## src/rtl/spec_config_pkg.sv

```systemverilog
// Shared constants and commit state encoding for the spec_config_loader block.
// Optional read-back is enabled by defining SPEC_CONFIG_READBACK_EN.
package spec_config_pkg;

   localparam int CONFIG_WIDTH   = 550;
   localparam int WORD_WIDTH     = 32;
   localparam int ADDR_WIDTH     = 32;
   localparam int NUM_WORDS      = (CONFIG_WIDTH + WORD_WIDTH - 1) / WORD_WIDTH;
   localparam int LAST_WORD_BITS = CONFIG_WIDTH - (NUM_WORDS - 1) * WORD_WIDTH;
   localparam int COMMIT_ADDR    = NUM_WORDS;
   localparam int STATUS_ADDR    = NUM_WORDS + 1;

   typedef enum logic [1:0] {
      ST_IDLE    = 2'd0,
      ST_PENDING = 2'd1,
      ST_APPLY   = 2'd2
   } commit_state_e;

endpackage

```

## src/rtl/spec_config_loader_if.sv

```systemverilog
// Config bus bundle between the CGRA configuration master and spec_config_loader.
interface spec_config_loader_if #(
   parameter int WORD_WIDTH = 32,
   parameter int ADDR_WIDTH = 32
);
   logic [ADDR_WIDTH-1:0] config_config_addr;
   logic [WORD_WIDTH-1:0] config_config_data;
   logic                  config_write;
   logic                  config_read;
   logic [WORD_WIDTH-1:0] config_rd_data;
   logic                  config_rd_valid;
   logic                  config_err;

   modport master (
      output config_config_addr, config_config_data, config_write, config_read,
      input  config_rd_data, config_rd_valid, config_err
   );

   modport slave (
      input  config_config_addr, config_config_data, config_write, config_read,
      output config_rd_data, config_rd_valid, config_err
   );
endinterface

```

## src/rtl/spec_config_readback_mux.sv

```systemverilog
// Read-back path: selects a shadow word or the status word and registers it.
// Only instantiated when SPEC_CONFIG_READBACK_EN is defined.
module spec_config_readback_mux #(
   parameter int WORD_WIDTH = 32,
   parameter int N_WORDS    = 18,
   parameter int IDX_W      = 5
) (
   input  logic                          clk,
   input  logic                          rst_n,
   input  logic                          rd_en,
   input  logic                          rd_status,
   input  logic [IDX_W-1:0]              rd_idx,
   input  logic [N_WORDS*WORD_WIDTH-1:0] words,
   input  logic                          pending,
   input  logic                          complete,
   output logic [WORD_WIDTH-1:0]         rd_data,
   output logic                          rd_valid
);

   logic [WORD_WIDTH-1:0] words_a [N_WORDS];
   logic [WORD_WIDTH-1:0] word_s;
   logic [WORD_WIDTH-1:0] rd_data_r;
   logic                  rd_valid_r;

   // Split the padded shadow into addressable words.
   always_comb begin
      for (int i = 0; i < N_WORDS; i++) begin
         words_a[i] = words[i*WORD_WIDTH +: WORD_WIDTH];
      end
   end

   // Pick status or the addressed word.
   always_comb begin
      word_s = '0;
      if (rd_status) begin
         word_s = {{(WORD_WIDTH-2){1'b0}}, complete, pending};
      end else begin
         word_s = words_a[rd_idx];
      end
   end

   // Read register: data holds between reads, valid pulses once per read.
   always_ff @(posedge clk or negedge rst_n) begin
      if (!rst_n) begin
         rd_data_r  <= '0;
         rd_valid_r <= 1'b0;
      end else begin
         rd_valid_r <= rd_en;
         if (rd_en) begin
            rd_data_r <= word_s;
         end else begin
            rd_data_r <= rd_data_r;
         end
      end
   end

   assign rd_data  = rd_data_r;
   assign rd_valid = rd_valid_r;

endmodule

```

## src/rtl/spec_config_loader.sv

```systemverilog
// Shadow-register config loader: bus writes fill a shadow, a stalled commit copies it to the datapath.
// Define SPEC_CONFIG_READBACK_EN to enable shadow/status reads.
module spec_config_loader #(
   parameter int CONFIG_WIDTH = spec_config_pkg::CONFIG_WIDTH,
   parameter int WORD_WIDTH   = spec_config_pkg::WORD_WIDTH,
   parameter int ADDR_WIDTH   = spec_config_pkg::ADDR_WIDTH
) (
   input  logic                    clk,
   input  logic                    rst_n,
   input  logic                    stall,
   spec_config_loader_if.slave     bus,
   output logic [CONFIG_WIDTH-1:0] config_memory_size_550,
   output logic                    config_complete,
   output logic                    commit_done
);
   import spec_config_pkg::*;

   localparam int N_WORDS   = (CONFIG_WIDTH + WORD_WIDTH - 1) / WORD_WIDTH;
   localparam int LAST_BITS = CONFIG_WIDTH - (N_WORDS - 1) * WORD_WIDTH;
   localparam int FLAT_W    = N_WORDS * WORD_WIDTH;
   localparam int IDX_W     = $clog2(N_WORDS);
   localparam logic [ADDR_WIDTH-1:0] COMMIT_A = ADDR_WIDTH'(N_WORDS);
   localparam logic [ADDR_WIDTH-1:0] STATUS_A = ADDR_WIDTH'(N_WORDS + 1);

   logic [CONFIG_WIDTH-1:0] shadow_r;
   logic [CONFIG_WIDTH-1:0] active_r;
   logic [N_WORDS-1:0]      mask_r;
   logic [N_WORDS-1:0]      mask_next_s;
   logic                    complete_r;
   logic                    commit_done_r;
   logic                    err_r;
   commit_state_e           state_r;
   commit_state_e           state_next_s;

   logic                    wr_s;
   logic                    rd_s;
   logic                    both_s;
   logic                    word_addr_s;
   logic                    word_wr_s;
   logic                    commit_wr_s;
   logic                    rd_ok_s;
   logic                    illegal_s;
   logic                    apply_s;
   logic [IDX_W-1:0]        idx_s;

   // Address decode and legality of the current bus access.
   always_comb begin
`ifdef SPEC_CONFIG_READBACK_EN
      both_s = bus.config_write & bus.config_read;
      wr_s   = bus.config_write & ~bus.config_read;
      rd_s   = bus.config_read & ~bus.config_write;
`else
      both_s = 1'b0;
      wr_s   = bus.config_write;
      rd_s   = 1'b0;
`endif
      idx_s       = bus.config_config_addr[IDX_W-1:0];
      word_addr_s = (bus.config_config_addr < ADDR_WIDTH'(N_WORDS));
      word_wr_s   = wr_s & word_addr_s;
      commit_wr_s = wr_s & (bus.config_config_addr == COMMIT_A);
      rd_ok_s     = rd_s & (word_addr_s | (bus.config_config_addr == STATUS_A));
      illegal_s   = both_s | (wr_s & ~word_addr_s & ~commit_wr_s) | (rd_s & ~rd_ok_s);
   end

   // Commit sequencing: a pending commit waits for stall, then copies on that edge.
   always_comb begin
      state_next_s = state_r;
      apply_s      = 1'b0;
      case (state_r)
         ST_IDLE: begin
            if (commit_wr_s) begin
               state_next_s = ST_PENDING;
            end else begin
               state_next_s = ST_IDLE;
            end
         end
         ST_PENDING: begin
            if (stall) begin
               state_next_s = ST_APPLY;
               apply_s      = 1'b1;
            end else begin
               state_next_s = ST_PENDING;
            end
         end
         ST_APPLY: begin
            if (commit_wr_s) begin
               state_next_s = ST_PENDING;
            end else begin
               state_next_s = ST_IDLE;
            end
         end
         default: begin
            state_next_s = ST_IDLE;
         end
      endcase
   end

   // Written-word mask; a write landing on the apply edge counts toward the next commit.
   always_comb begin
      if (apply_s) begin
         mask_next_s = '0;
      end else begin
         mask_next_s = mask_r;
      end
      if (word_wr_s) begin
         mask_next_s[idx_s] = 1'b1;
      end else begin
         mask_next_s = mask_next_s;
      end
   end

   // Shadow word storage; the last word keeps only its in-range bits.
   always_ff @(posedge clk or negedge rst_n) begin
      if (!rst_n) begin
         shadow_r <= '0;
      end else if (word_wr_s) begin
         for (int i = 0; i < N_WORDS - 1; i++) begin
            if (idx_s == IDX_W'(i)) begin
               shadow_r[i*WORD_WIDTH +: WORD_WIDTH] <= bus.config_config_data;
            end
         end
         if (idx_s == IDX_W'(N_WORDS - 1)) begin
            shadow_r[CONFIG_WIDTH-1 -: LAST_BITS] <= bus.config_config_data[LAST_BITS-1:0];
         end
      end
   end

   // Commit state, active configuration and status/error pulses.
   always_ff @(posedge clk or negedge rst_n) begin
      if (!rst_n) begin
         state_r       <= ST_IDLE;
         active_r      <= '0;
         mask_r        <= '0;
         complete_r    <= 1'b0;
         commit_done_r <= 1'b0;
         err_r         <= 1'b0;
      end else begin
         state_r       <= state_next_s;
         mask_r        <= mask_next_s;
         complete_r    <= &mask_next_s;
         commit_done_r <= apply_s;
         err_r         <= illegal_s;
         if (apply_s) begin
            active_r <= shadow_r;
         end
      end
   end

`ifdef SPEC_CONFIG_READBACK_EN
   logic [FLAT_W-1:0] words_s;
   assign words_s = FLAT_W'(shadow_r);

   spec_config_readback_mux #(
      .WORD_WIDTH (WORD_WIDTH),
      .N_WORDS    (N_WORDS),
      .IDX_W      (IDX_W)
   ) u_readback (
      .clk       (clk),
      .rst_n     (rst_n),
      .rd_en     (rd_ok_s),
      .rd_status (~word_addr_s),
      .rd_idx    (idx_s),
      .words     (words_s),
      .pending   (state_r == ST_PENDING),
      .complete  (complete_r),
      .rd_data   (bus.config_rd_data),
      .rd_valid  (bus.config_rd_valid)
   );
`else
   assign bus.config_rd_data  = '0;
   assign bus.config_rd_valid = 1'b0;
`endif

   assign bus.config_err             = err_r;
   assign config_memory_size_550     = active_r;
   assign config_complete            = complete_r;
   assign commit_done                = commit_done_r;

endmodule

```

## src/flat_wrapper.sv

```systemverilog
// flat-port wrapper written by rule: the top's interface ports become plain ports
module spec_config_loader_flat import spec_config_pkg::*;
#(
   parameter int CONFIG_WIDTH = spec_config_pkg::CONFIG_WIDTH,
   parameter int WORD_WIDTH   = spec_config_pkg::WORD_WIDTH,
   parameter int ADDR_WIDTH   = spec_config_pkg::ADDR_WIDTH
)
  (clk, rst_n, stall, config_memory_size_550, config_complete, commit_done, bus_config_config_addr, bus_config_config_data, bus_config_write, bus_config_read, bus_config_rd_data, bus_config_rd_valid, bus_config_err);
  spec_config_loader_if #(.WORD_WIDTH(WORD_WIDTH), .ADDR_WIDTH(ADDR_WIDTH)) bus_i ();
  input  logic clk;
  input  logic rst_n;
  input  logic stall;
  output logic [CONFIG_WIDTH-1:0] config_memory_size_550;
  output logic config_complete;
  output logic commit_done;
  input wire logic [$bits(bus_i.config_config_addr)-1:0] bus_config_config_addr;
  input wire logic [$bits(bus_i.config_config_data)-1:0] bus_config_config_data;
  input wire logic [$bits(bus_i.config_write)-1:0] bus_config_write;
  input wire logic [$bits(bus_i.config_read)-1:0] bus_config_read;
  output wire logic [$bits(bus_i.config_rd_data)-1:0] bus_config_rd_data;
  output wire logic [$bits(bus_i.config_rd_valid)-1:0] bus_config_rd_valid;
  output wire logic [$bits(bus_i.config_err)-1:0] bus_config_err;
  assign bus_i.config_config_addr = bus_config_config_addr;
  assign bus_i.config_config_data = bus_config_config_data;
  assign bus_i.config_write = bus_config_write;
  assign bus_i.config_read = bus_config_read;
  assign bus_config_rd_data = bus_i.config_rd_data;
  assign bus_config_rd_valid = bus_i.config_rd_valid;
  assign bus_config_err = bus_i.config_err;
  spec_config_loader #(.CONFIG_WIDTH(CONFIG_WIDTH), .WORD_WIDTH(WORD_WIDTH), .ADDR_WIDTH(ADDR_WIDTH)) u_core (.clk(clk), .rst_n(rst_n), .stall(stall), .bus(bus_i), .config_memory_size_550(config_memory_size_550), .config_complete(config_complete), .commit_done(commit_done));
endmodule
```

## config.mk

```make
export PLATFORM = asap7
export DESIGN_NAME = spec_config_loader_flat
export DESIGN_NICKNAME = d
export VERILOG_FILES = /design/src/rtl/spec_config_pkg.sv /design/src/rtl/spec_config_loader_if.sv /design/src/rtl/spec_config_readback_mux.sv /design/src/rtl/spec_config_loader.sv /design/src/flat_wrapper.sv
export SDC_FILE = /design/constraint.sdc
export NUM_CORES = 2
export LEC_CHECK = 0
export BUFFER_PORTS_ARGS = -buffer_cell BUFx4_ASAP7_75t_R
export CAP_MARGIN = 20
export CORE_MARGIN = 0.5
export CORE_UTILIZATION = 35
export CORNER = TC
export DETAILED_ROUTE_END_ITERATION = 7
export GPL_TIMING_DRIVEN = 0
export PLACE_DENSITY_LB_ADDON = 0.15
export REMOVE_ABC_BUFFERS = 1
export SYNTH_ARGS = -nofsm -noshare
export SYNTH_HDL_FRONTEND = slang
export SYNTH_SLANG_ARGS = --single-unit
```

## constraint.sdc

```tcl
# times in ps, capacitances in fF
create_clock -name clk -period 920 [get_ports clk]
set_input_delay 92 -clock clk [delete_from_list [all_inputs] [get_ports clk]]
set_output_delay 92 -clock clk [all_outputs]
set_load 1 [all_outputs]
```

==> run summary <==
result of the run: finished with violations
violations in the final reports: slew limit
I/O pin count: 655
Reg2Reg Depth: 10
M4 Resource Use GR: 0.0296
total number of vias: 43.7k
leakage power: 697 nW
destination of the worst hold path: u_core.state_r[0]$_DFF_PN0_
number of port buffers: 620
switching power total: 0.000742 W
Placed Instances: 6283
Mapped Area: 689 µm²
hold buffer count at CTS: 2
fillcell total: 9544
period utilisation layout: 0.608
M3 track demand over resource: 0.178
area of the multi-input gates: 215 µm²
final max-slew violation count: 99
filler-free cell count of the finished design: 6402
combinational power share: 0.130
minimum clock period: 559 ps
worst-skew pair later-pin latency: 99 ps
relative contribution of sequential cells to total power: 0.434
FF-to-FF setup slack: 390 ps
CTS sink count: 1122
Residual DRC: 0
worst hold-check path type: input port to flop
clock slew seen by the registers of the worst setup and hold paths: 17 ps
number of setup violations in the final report: 0
CTS Buf Count: 61
most frequently used flop master after synthesis: DFFASRHQNx1_ASAP7_75t_R
quantity of gates resized following cts: 0
CP Data Arrival Time: 675 ps
Hold Fails Final Rpt: 0
most frequent cell after synthesis: DFFASRHQNx1_ASAP7_75t_R
share of the core filled with cells: 0.438
cell chain of the critical path: BUFx2, BUFx12, BUFx24, BUFx24, BUFx24, BUFx24, BUFx24
startpoint of the lowest-slack hold path: stall
standard-cell row count: 164
Final ANT Viol Nets: 0
maximum count of clock buffers along a single path: 3
core footprint: 1960 µm²
Synth Instances: 4291
clock tree root buffer cell: BUFx16f_ASAP7_75t_R
number of global-route vias before repair: 37.4k
Synth async-reset ratio: 1.00
cell type of the slowest stage on the worst timing path: BUFx24_ASAP7_75t_R
wire length per cell after detailed routing: 2.54 µm
layout overhead on the synthesized area: 24.7%
Critical Path RT: 1036 ps
longest individual stage delay on the worst path: 75 ps
net total in the final layout: 6008
initial drt markers: 994
Initial Util: 0.351
leading post-synthesis cells by cell area: DFFASRHQNx1_ASAP7_75t_R 62%, OA21x2_ASAP7_75t_R 14%, NAND2x1_ASAP7_75t_R 12%, INVx1_ASAP7_75t_R 3.6%, BUFx2_ASAP7_75t_R 3.1%
post-DP HPWL: 11400 µm
pin count of the biggest net entering global routing: 119
launch point of the critical path: rst_n
TritonCTS clock tree: done
total congestion overflow: 0
most frequent cells after synthesis: 1122 x DFFASRHQNx1_ASAP7_75t_R, 912 x NAND2x1_ASAP7_75t_R, 912 x OA21x2_ASAP7_75t_R, 562 x INVx1_ASAP7_75t_R, 297 x BUFx2_ASAP7_75t_R
largest area contributor in the netlist: DFFASRHQNx1_ASAP7_75t_R
unrepaired setup endpoints after global routing: no
chip height: 45.4 µm
most heavily used metal layer in global routing: M2
fraction of the yosys area taken by sequential cells: 0.617
register bit count reported by yosys: 1122
number of maximum-capacitance violations: 0
DP Area: 825 µm²
Top cell by count, worst path: BUFx24_ASAP7_75t_R
post-route worst setup slack: 361 ps
skew final: 11.5 ps
final weighted congestion of routability-driven global placement: 0.544
total of warnings raised by yosys: 1
die span in x: 45.4 µm
Worst Hold Depth: 3
post-CTS setup buffer count: 0
Avg Inst Size Synth: 0.161 µm²
total internal power: 0.00222 W
fraction of synthesized cell area taken by the top area cell type: 0.617
power density normalized to cell area: 3440 nW/µm²
part of the total power dissipated in the clock network: 0.436
H-Tree Level Count: 2
Place WS: 348 ps
sort of element at the start of the critical path: input port
post-route setup TNS: 0 ps
proportion of total power due to net switching: 0.251
endpoint kind of the worst setup timing path: asynchronous set/reset pin
peak supply drop: 0.00197 V
worst reg2reg startpoint: u_core.state_r[0]$_DFF_PN0_
Layout Cell Area excl Fill: 859 µm²
antenna diode count: 0
unique cell type count in the Yosys netlist: 21
die footprint: 2060 µm²
maximum fanout along the worst path: 118
type of the worst setup path: input port to asynchronous set/reset pin
DR pass1 iterations: 4
share of layout cells above drive strength 1: 0.299
post-detailed-route via-to-cell ratio: 6.83
global-route wire length before repair: 23700 µm
register area: 425 µm²
global router's overall resource usage: 0.0933
upper clock frequency limit: 1.79 GHz
M2 usage in global routing: 0.238
final wirelength: 16300 µm
max-slew headroom at the worst pin: -0.232
Tightest Pin Transition: 394 ps
destination of the worst register-to-register timing path: u_core.config_memory_size_550[486]$_DFFE_PN0P_
## per-layer routing
layer	up-vias	routed length (µm)
M7	-	0
M6	0	0
M5	0	432
M4	433	1520
M3	2288	7540
M2	25600	6760
M1	15400	-
## layout make-up
cell class / count / share of cell area
sequential: 1122 / 0.495
multi-input combinational: 2288 / 0.251
timing repair buffer: 749 / 0.114
tie: 1155 / 0.0588
clock buffer: 91 / 0.0360
inverter: 562 / 0.0286
tap: 411 / 0.0139
clock inverter: 24 / 0.00316
## layout by cell type, fill, tap and decap left out, types with 2 or more instances in the layout
| master | netlist | layout |
|---|---|---|
| TIELOx1_ASAP7_75t_R | 1 | 33 |
| TIEHIx1_ASAP7_75t_R | 1 | 1122 |
| INVx4_ASAP7_75t_R | 0 | 6 |
| OR3x1_ASAP7_75t_R | 10 | 10 |
| BUFx12_ASAP7_75t_R | 0 | 3 |
| OR4x1_ASAP7_75t_R | 23 | 23 |
| NOR2x1_ASAP7_75t_R | 192 | 192 |
| BUFx10_ASAP7_75t_R | 0 | 47 |
| AO221x1_ASAP7_75t_R | 2 | 2 |
| AO22x1_ASAP7_75t_R | 5 | 5 |
| INVx6_ASAP7_75t_R | 0 | 3 |
| BUFx8_ASAP7_75t_R | 0 | 6 |
| BUFx16f_ASAP7_75t_R | 0 | 20 |
| INVx1_ASAP7_75t_R | 562 | 562 |
| OA21x2_ASAP7_75t_R | 912 | 912 |
| OAI21x1_ASAP7_75t_R | 16 | 16 |
| BUFx4_ASAP7_75t_R | 0 | 619 |
| NAND2x1_ASAP7_75t_R | 912 | 912 |
| INVx3_ASAP7_75t_R | 0 | 7 |
| BUFx24_ASAP7_75t_R | 0 | 94 |
| INVx5_ASAP7_75t_R | 0 | 5 |
| NOR2x2_ASAP7_75t_R | 6 | 6 |
| DFFASRHQNx1_ASAP7_75t_R | 1122 | 1122 |
| OR5x1_ASAP7_75t_R | 7 | 7 |
| BUFx6f_ASAP7_75t_R | 9 | 33 |
| AO21x1_ASAP7_75t_R | 194 | 194 |
| BUFx2_ASAP7_75t_R | 297 | 14 |
| OR2x2_ASAP7_75t_R | 7 | 7 |
| BUFx12f_ASAP7_75t_R | 0 | 4 |
## registers in the layout (all words and copies together), names as in the netlist
name and count:
u_core.config_memory_size_550 550, u_core.shadow_r 550, u_core.mask_r 18, u_core.bus.config_err 1
u_core.commit_done 1, u_core.config_complete 1, u_core.state_r 1
## stage by stage
step / power, W / hold slack [ps]
final: 0.00296 / 22.6
after floorplan: 0.00148 / 53.2
after global routing: 0.00304 / 13.1
after global placement: 0.00173 / 55.1
after CTS: 0.00298 / 5.94
after detailed placement: 0.00170 / 55.6
## worst max-delay path by stage
stage                                                          end  slack, ps  cells after the start
floorplan                             u_core.commit_done$_DFF_PN0_      -3401                      1
global placement    u_core.config_memory_size_550[277]$_DFFE_PN0P_      -4389                      3
detailed placement                u_core.shadow_r[280]$_DFFE_PN0P_        348                     10
CTS                 u_core.config_memory_size_550[207]$_DFFE_PN0P_        424                     10
global route        u_core.config_memory_size_550[518]$_DFFE_PN0P_        363                     10
finish                            u_core.shadow_r[364]$_DFFE_PN0P_        361                      7
## critical path: cells and delay by family
kind	cells	cell delay [ps]
buffers and inverters	7	297
## kinds of logic after synthesis
family,synth area share
buf+inv,0.0704
simple gates,0.149
flops,0.617
compound gates,0.164
other cells,0.000127
## power by group through the flow
stage          combinational, W  clock [W]  sequential [W]
4_1_cts                0.000388    0.00131         0.00128
3_5_place_dp           0.000385          0         0.00131
5_1_grt                0.000407    0.00135         0.00129
3_3_place_gp           0.000378          0         0.00135
2_1_floorplan          0.000173          0         0.00131
6_report               0.000384    0.00129         0.00128
(Power assumes the default switching activity.)
